## src/rtl/mac_dot_pipe.sv

```systemverilog
// mac_dot_pipe: three-stage pipelined LANES-wide dot-product MAC with valid/ready handshakes.
// Optional build macro MAC_DOT_SATURATE_EN clamps the accumulator on overflow instead of wrapping.
module mac_dot_pipe #(
    parameter int LANES  = 4,
    parameter int DW     = 8,
    parameter int ACC_W  = 32,
    parameter int CNT_W  = 16,
    parameter int SIGNED = 0
) (
    input  logic                  clk,
    input  logic                  rst,
    input  logic                  in_valid,
    output logic                  in_ready,
    input  logic                  in_last,
    input  logic [ACC_W-1:0]      sum_in,
    input  logic [LANES*DW-1:0]   a,
    input  logic [LANES*DW-1:0]   b,
    output logic                  out_valid,
    input  logic                  out_ready,
    output logic [ACC_W-1:0]      out_sum,
    output logic                  out_ovf,
    output logic [CNT_W-1:0]      out_count
);

    localparam int PW = 2 * DW;
    localparam int LW = $clog2(LANES);
    localparam int TW = PW + LW;
    localparam logic [CNT_W-1:0] CNT_MAX = '1;

    function automatic logic [PW-1:0] lane_mul(input logic [DW-1:0] x, input logic [DW-1:0] y);
        logic signed [PW-1:0] sx;
        logic signed [PW-1:0] sy;
        logic [PW-1:0]        ux;
        logic [PW-1:0]        uy;
        sx = PW'(signed'(x));
        sy = PW'(signed'(y));
        ux = PW'(x);
        uy = PW'(y);
        if (SIGNED != 0) return PW'(sx * sy);
        else             return PW'(ux * uy);
    endfunction

    function automatic logic [TW-1:0] ext_prod(input logic [PW-1:0] p);
        if (SIGNED != 0) return TW'(signed'(p));
        else             return TW'(p);
    endfunction

    function automatic logic [ACC_W-1:0] ext_tree(input logic [TW-1:0] t);
        if (SIGNED != 0) return ACC_W'(signed'(t));
        else             return ACC_W'(t);
    endfunction

    logic stall;
    logic accept;

    logic             first_q,    first_d;
    logic             s1_valid_q, s1_valid_d;
    logic             s1_last_q,  s1_last_d;
    logic             s1_first_q, s1_first_d;
    logic [ACC_W-1:0] s1_sum_q,   s1_sum_d;
    logic [PW-1:0]    s1_prod_q [LANES];
    logic [PW-1:0]    s1_prod_d [LANES];

    logic             s2_valid_q, s2_valid_d;
    logic             s2_last_q,  s2_last_d;
    logic             s2_first_q, s2_first_d;
    logic [ACC_W-1:0] s2_sum_q,   s2_sum_d;
    logic [ACC_W-1:0] s2_tree_q,  s2_tree_d;

    logic [ACC_W-1:0] acc_q,       acc_d;
    logic [CNT_W-1:0] cnt_q,       cnt_d;
    logic             ovf_q,       ovf_d;
    logic             out_valid_q, out_valid_d;
    logic [ACC_W-1:0] out_sum_q,   out_sum_d;
    logic [CNT_W-1:0] out_count_q, out_count_d;
    logic             out_ovf_q,   out_ovf_d;

    logic [TW-1:0]    tree_sum;
    logic [ACC_W-1:0] base;
    logic [ACC_W:0]   raw_sum;
    logic             add_ovf;
    logic             sticky_prev;
    logic [ACC_W-1:0] result;
    logic [CNT_W-1:0] cnt_next;

    assign stall    = out_valid_q & ~out_ready;
    assign in_ready = ~stall;
    assign accept   = in_valid & ~stall;

    // S1: lane products plus the per-beat control that travels alongside them.
    always_comb begin
        first_d    = first_q;
        s1_valid_d = s1_valid_q;
        s1_last_d  = s1_last_q;
        s1_first_d = s1_first_q;
        s1_sum_d   = s1_sum_q;
        for (int i = 0; i < LANES; i++) s1_prod_d[i] = s1_prod_q[i];
        if (!stall) begin
            s1_valid_d = accept;
            if (accept) begin
                first_d    = in_last;
                s1_last_d  = in_last;
                s1_first_d = first_q;
                s1_sum_d   = sum_in;
                for (int i = 0; i < LANES; i++)
                    s1_prod_d[i] = lane_mul(a[i*DW +: DW], b[i*DW +: DW]);
            end
        end
    end

    always_comb begin
        tree_sum = '0;
        for (int i = 0; i < LANES; i++) tree_sum = tree_sum + ext_prod(s1_prod_q[i]);
    end

    always_comb begin
        s2_valid_d = s2_valid_q;
        s2_last_d  = s2_last_q;
        s2_first_d = s2_first_q;
        s2_sum_d   = s2_sum_q;
        s2_tree_d  = s2_tree_q;
        if (!stall) begin
            s2_valid_d = s1_valid_q;
            s2_last_d  = s1_last_q;
            s2_first_d = s1_first_q;
            s2_sum_d   = s1_sum_q;
            s2_tree_d  = ext_tree(tree_sum);
        end
    end

    // S3 adder: the first beat of a vector replaces the running sum with the seed.
    always_comb begin
        base        = s2_first_q ? s2_sum_q : acc_q;
        raw_sum     = {1'b0, base} + {1'b0, s2_tree_q};
        sticky_prev = s2_first_q ? 1'b0 : ovf_q;
        if (SIGNED != 0)
            add_ovf = (base[ACC_W-1] == s2_tree_q[ACC_W-1]) &&
                      (raw_sum[ACC_W-1] != base[ACC_W-1]);
        else
            add_ovf = raw_sum[ACC_W];
`ifdef MAC_DOT_SATURATE_EN
        // Once clamped, the accumulator already holds the clamp value; keep it.
        if (sticky_prev)
            result = acc_q;
        else if (add_ovf) begin
            if (SIGNED == 0)
                result = '1;
            else if (base[ACC_W-1])
                result = {1'b1, {(ACC_W-1){1'b0}}};
            else
                result = {1'b0, {(ACC_W-1){1'b1}}};
        end else
            result = raw_sum[ACC_W-1:0];
`else
        result = raw_sum[ACC_W-1:0];
`endif
        if (s2_first_q)
            cnt_next = CNT_W'(1);
        else if (cnt_q == CNT_MAX)
            cnt_next = cnt_q;
        else
            cnt_next = cnt_q + CNT_W'(1);
    end

    always_comb begin
        acc_d       = acc_q;
        cnt_d       = cnt_q;
        ovf_d       = ovf_q;
        out_valid_d = out_valid_q;
        out_sum_d   = out_sum_q;
        out_count_d = out_count_q;
        out_ovf_d   = out_ovf_q;
        if (out_valid_q && out_ready) out_valid_d = 1'b0;
        if (!stall && s2_valid_q) begin
            if (s2_last_q) begin
                out_sum_d   = result;
                out_count_d = cnt_next;
                out_ovf_d   = sticky_prev | add_ovf;
                out_valid_d = 1'b1;
                acc_d       = '0;
                cnt_d       = '0;
                ovf_d       = 1'b0;
            end else begin
                acc_d = result;
                cnt_d = cnt_next;
                ovf_d = sticky_prev | add_ovf;
            end
        end
    end

    always_ff @(posedge clk or posedge rst) begin
        if (rst) begin
            first_q     <= 1'b1;
            s1_valid_q  <= 1'b0;
            s1_last_q   <= 1'b0;
            s1_first_q  <= 1'b0;
            s1_sum_q    <= '0;
            for (int i = 0; i < LANES; i++) s1_prod_q[i] <= '0;
            s2_valid_q  <= 1'b0;
            s2_last_q   <= 1'b0;
            s2_first_q  <= 1'b0;
            s2_sum_q    <= '0;
            s2_tree_q   <= '0;
            acc_q       <= '0;
            cnt_q       <= '0;
            ovf_q       <= 1'b0;
            out_valid_q <= 1'b0;
            out_sum_q   <= '0;
            out_count_q <= '0;
            out_ovf_q   <= 1'b0;
        end else begin
            first_q     <= first_d;
            s1_valid_q  <= s1_valid_d;
            s1_last_q   <= s1_last_d;
            s1_first_q  <= s1_first_d;
            s1_sum_q    <= s1_sum_d;
            for (int i = 0; i < LANES; i++) s1_prod_q[i] <= s1_prod_d[i];
            s2_valid_q  <= s2_valid_d;
            s2_last_q   <= s2_last_d;
            s2_first_q  <= s2_first_d;
            s2_sum_q    <= s2_sum_d;
            s2_tree_q   <= s2_tree_d;
            acc_q       <= acc_d;
            cnt_q       <= cnt_d;
            ovf_q       <= ovf_d;
            out_valid_q <= out_valid_d;
            out_sum_q   <= out_sum_d;
            out_count_q <= out_count_d;
            out_ovf_q   <= out_ovf_d;
        end
    end

    assign out_valid = out_valid_q;
    assign out_sum   = out_sum_q;
    assign out_count = out_count_q;
    assign out_ovf   = out_ovf_q;

endmodule

```

## config.mk

```make
export PLATFORM = ihp-sg13g2
export DESIGN_NAME = mac_dot_pipe
export DESIGN_NICKNAME = d
export VERILOG_FILES = /design/src/rtl/mac_dot_pipe.sv
export SDC_FILE = /design/constraint.sdc
export NUM_CORES = 1
export LEC_CHECK = 0
export BUFFER_PORTS_ARGS = -buffer_cell sg13g2_buf_2
export CAP_MARGIN = 5
export CORE_UTILIZATION = 45
export CTS_CLUSTER_DIAMETER = 100
export DETAILED_ROUTE_END_ITERATION = 8
export PLACE_DENSITY_LB_ADDON = 0.2
export SYNTH_ARGS = -nofsm -noshare
export SYNTH_HDL_FRONTEND = slang
export SYNTH_SLANG_ARGS = --single-unit
```

## constraint.sdc

```tcl
create_clock -name clk -period 7.75 [get_ports clk]
set_input_delay 0.775 -clock clk [delete_from_list [all_inputs] [get_ports clk]]
set_output_delay 0.775 -clock clk [all_outputs]
set_load 0.02 [all_outputs]
```

==> flow_summary.toml <==
[cts]
cts-htree-levels = 3
root_buffer = "buf_16"
insertion_delay_ps = 260
clk_path_buf_depth = 3
clkTransAtPathRegs_ps = 20
post-cts-setup-buffers = 0
tritoncts = "built"
post_cts_resize_count = 0
numClockSinks = 252
ctsHoldBuffers = 0
cts-buffers-inserted = 41

[die]
row_count = 82
design.core.area_sq_um = 96400
fp.dieW_um = 347
top_level_ports = 152
tap-cell-count = 0
start_util = 0.453
floorplan.die_area_sq_um = 120000
die_h_um = 347

[timing]
setup_viol_count_final = 0
peak_clock_frequency_supported_by_timing_mhz = 239
max-slew-margin-rel = 0.745
final_critical_path_setup_slack_ps = 3560
setup_tns_ps = 0
worst_pin_slew_ps = 640
final.period_utilization = 0.540
worst_clock_skew_ps = 7.98
number_of_hold_violations_in_the_final_report = 0
grt_setup_unrepaired = "no"
slew_violations = 0
max_fanout_violation_count = 0
layout_min_cycle_time_ps = 4190

[drt]
detailedRoute.firstPassIterationCount = 4
drc = 0
route.detailed.wl_per_inst_um = 24.4
post_drt_via_cell_ratio = 6.37
drt_iter0_drc = 1117
route.vias.total = 21996
drt.antenna.violating_nets = 0
drt_wl_total_mm = 84.4

[placed_design]
portBuffers = 151
dp_hpwl_mm = 69.1
place_congestion = 0.496
place_ws_ps = 3610

[global_route]
global_route.overflow_total = 0
grt_pass1_vias = 21161
first_pass_grt_wire_length_mm = 134
grtUsageTotal = 0.0883
grt_antenna_before_repair = 0
largest_net_degree_at_the_start_of_global_routing = 9

[pwr]
worst_ir_drop_vdd_mv = 11.6
power.static_leakage_uw = 3.40
cellPowerDensity_nw_per_um2 = 171

[logic_synthesis]
synth.net_count = 3514
synthesized_flop_and_latch_total = 252
yosys.cell_types.count = 34
ys_seq_area_frac = 0.283
post_synth_inst_count = 3413
synthesis.area_sq_um = 43700
ys.warnings.count = 1
post_synth.cell_area_avg_sq_um = 12.8

[setup_path]
endpoint_type_of_the_worst_setup_path = "flip-flop"
arrival_ps = 4310
reg2regPathDepth = 19
worst_setup_path_start_kind = "flip-flop"
critPathMaxFanout = 8
cp.required_ps = 7870
critical_path_class = "flip-flop to flip-flop"

[hold_path]
type_of_the_worst_min_delay_path = "flip-flop to flip-flop"
holdPathStages = 2

[finish]
layout.nets = 3554
n_fill_cell = 5810
synthToLayoutAreaGrowth_pct = 4.56
layout.cells.most_common_list = "545 x nand2_1, 398 x xnor2_1, 390 x o21ai_1, 252 x dfrbpq_1, 217 x nor2_1"
diodes_inserted = 0
most_common_cell_after_layout_fill_and_taps_aside = "nand2_1"
drive_above_1_share = 0.0591

[job]
drv.max_cap_violation_count = 0

[status]
run_status = "finished, final reports clean"
sequential cells by signal (all words and copies together) (netlist names):
name / cells
s1_valid_q: 1
s1_prod_q: 64
s1_first_q: 1
s1_last_q: 1
s1_sum_q: 32
acc_q: 32
first_q: 1
s2_first_q: 1
ovf_q: 1
s2_sum_q: 32
s2_last_q: 1
out_ovf: 1
out_sum: 32
out_valid: 1
cnt_q: 16
out_count: 16
s2_valid_q: 1
s2_tree_q: 18
critical path, cell delays in order, from the launching register on:
cell and delay (ps):
dfrbpq_1 260, buf_1 240, mux2_1 210, a21o_1 140, a221oi_1 120, o21ai_1 120
a21oi_1 130, o21ai_1 160, a22oi_1 190, o21ai_1 320, nor3_1 110, nor4_1 280
nand2_1 120, a221oi_1 510, nand4_1 490, buf_1 200, nand2b_1 170, nor4_1 140
a221oi_1 70, o21ai_1 60
stage by stage:
stage	cell area [sq um]	power, uW	utilization	hold WS (ps)	std cells
finish	45700	7790	0.474	277	3452
CTS	45700	7820	0.474	282	3452
global route	45700	8340	0.474	293	3452
global placement	43800	6520	0.454	267	3410
detailed placement	43800	6640	0.454	275	3410
floorplan	43700	5900	-	257	3413
kinds of logic after synthesis:
logic type | Yosys count | share of synthesized area
buffers and inverters | 454 | 0.0745
XOR/XNOR | 515 | 0.171
AND/OR/NAND/NOR | 1279 | 0.241
AO/OA/AOI/OAI | 783 | 0.177
multiplexers | 130 | 0.0540
flip-flops | 252 | 0.283
Yosys cell counts:
| library cell | number | area share |
|---|---|---|
| inv_1 | 93 | 0.012 |
| or4_1 | 3 | 0.0010 |
| mux2_1 | 130 | 0.054 |
| nand3_1 | 62 | 0.013 |
| nor2b_1 | 56 | 0.012 |
| or2_1 | 78 | 0.016 |
| buf_8 | 4 | 0.0022 |
| nand2_1 | 545 | 0.091 |
| xor2_1 | 117 | 0.039 |
| and2_1 | 96 | 0.020 |
| dfrbpq_1 | 252 | 0.28 |
| a22oi_1 | 61 | 0.015 |
| or3_1 | 9 | 0.0026 |
| nand2b_1 | 76 | 0.016 |
| nor2_2 | 2 | 0.00050 |
| nor3_2 | 2 | 0.00075 |
| and4_1 | 4 | 0.0013 |
| o21ai_1 | 390 | 0.081 |
| buf_4 | 3 | 0.0010 |
| a21o_1 | 76 | 0.022 |
| nor3_1 | 61 | 0.013 |
| nand4_1 | 22 | 0.0055 |
| a21oi_1 | 209 | 0.043 |
| nor4_2 | 2 | 0.0010 |
| and3_1 | 19 | 0.0055 |
| nand3b_1 | 10 | 0.0029 |
| a221oi_1 | 46 | 0.015 |
| xnor2_1 | 398 | 0.13 |
| nand2_2 | 4 | 0.0010 |
| buf_2 | 23 | 0.0048 |
| nor4_1 | 11 | 0.0027 |
| buf_1 | 331 | 0.055 |
| a21oi_2 | 1 | 0.00033 |
| nor2_1 | 217 | 0.036 |
power breakdown:
group | switching (uW) | internal (uW)
Clock | 388 | 771
Combinational | 2220 | 1660
Sequential | 289 | 2460
Total | 2900 | 4900
area by class of cell:
cell class | count | area, sq um | share of cell area
sequential | 252 | 12300 | 0.270
timing repair buffer | 358 | 2870 | 0.0629
clock inverter | 1 | 10.9 | 0.000238
clock buffer | 41 | 1860 | 0.0407
multi-input combinational | 2707 | 28100 | 0.615
inverter | 93 | 506 | 0.0111
final timing paths:
path,start,to,slack [ps]
worst max-delay path,s2_first_q,acc_q[31],3560
worst min-delay path,out_count[15],out_count[15],280
worst max register to register,s2_first_q,acc_q[31],3560
worst min register to register,out_count[15],out_count[15],280
max in group asynchronous,rst,s1_prod_q[20],5740
min in group asynchronous,rst,acc_q[29],960
metal layers:
metal	global-route usage	wire (um)	vias to the layer above
Metal1	-	-	11524
Metal2	0.227	46200	9951
Metal3	0.134	35700	521
Metal4	0.00133	2530	0
Metal5	0	0	-
Power figures use the tool's default switching activity.
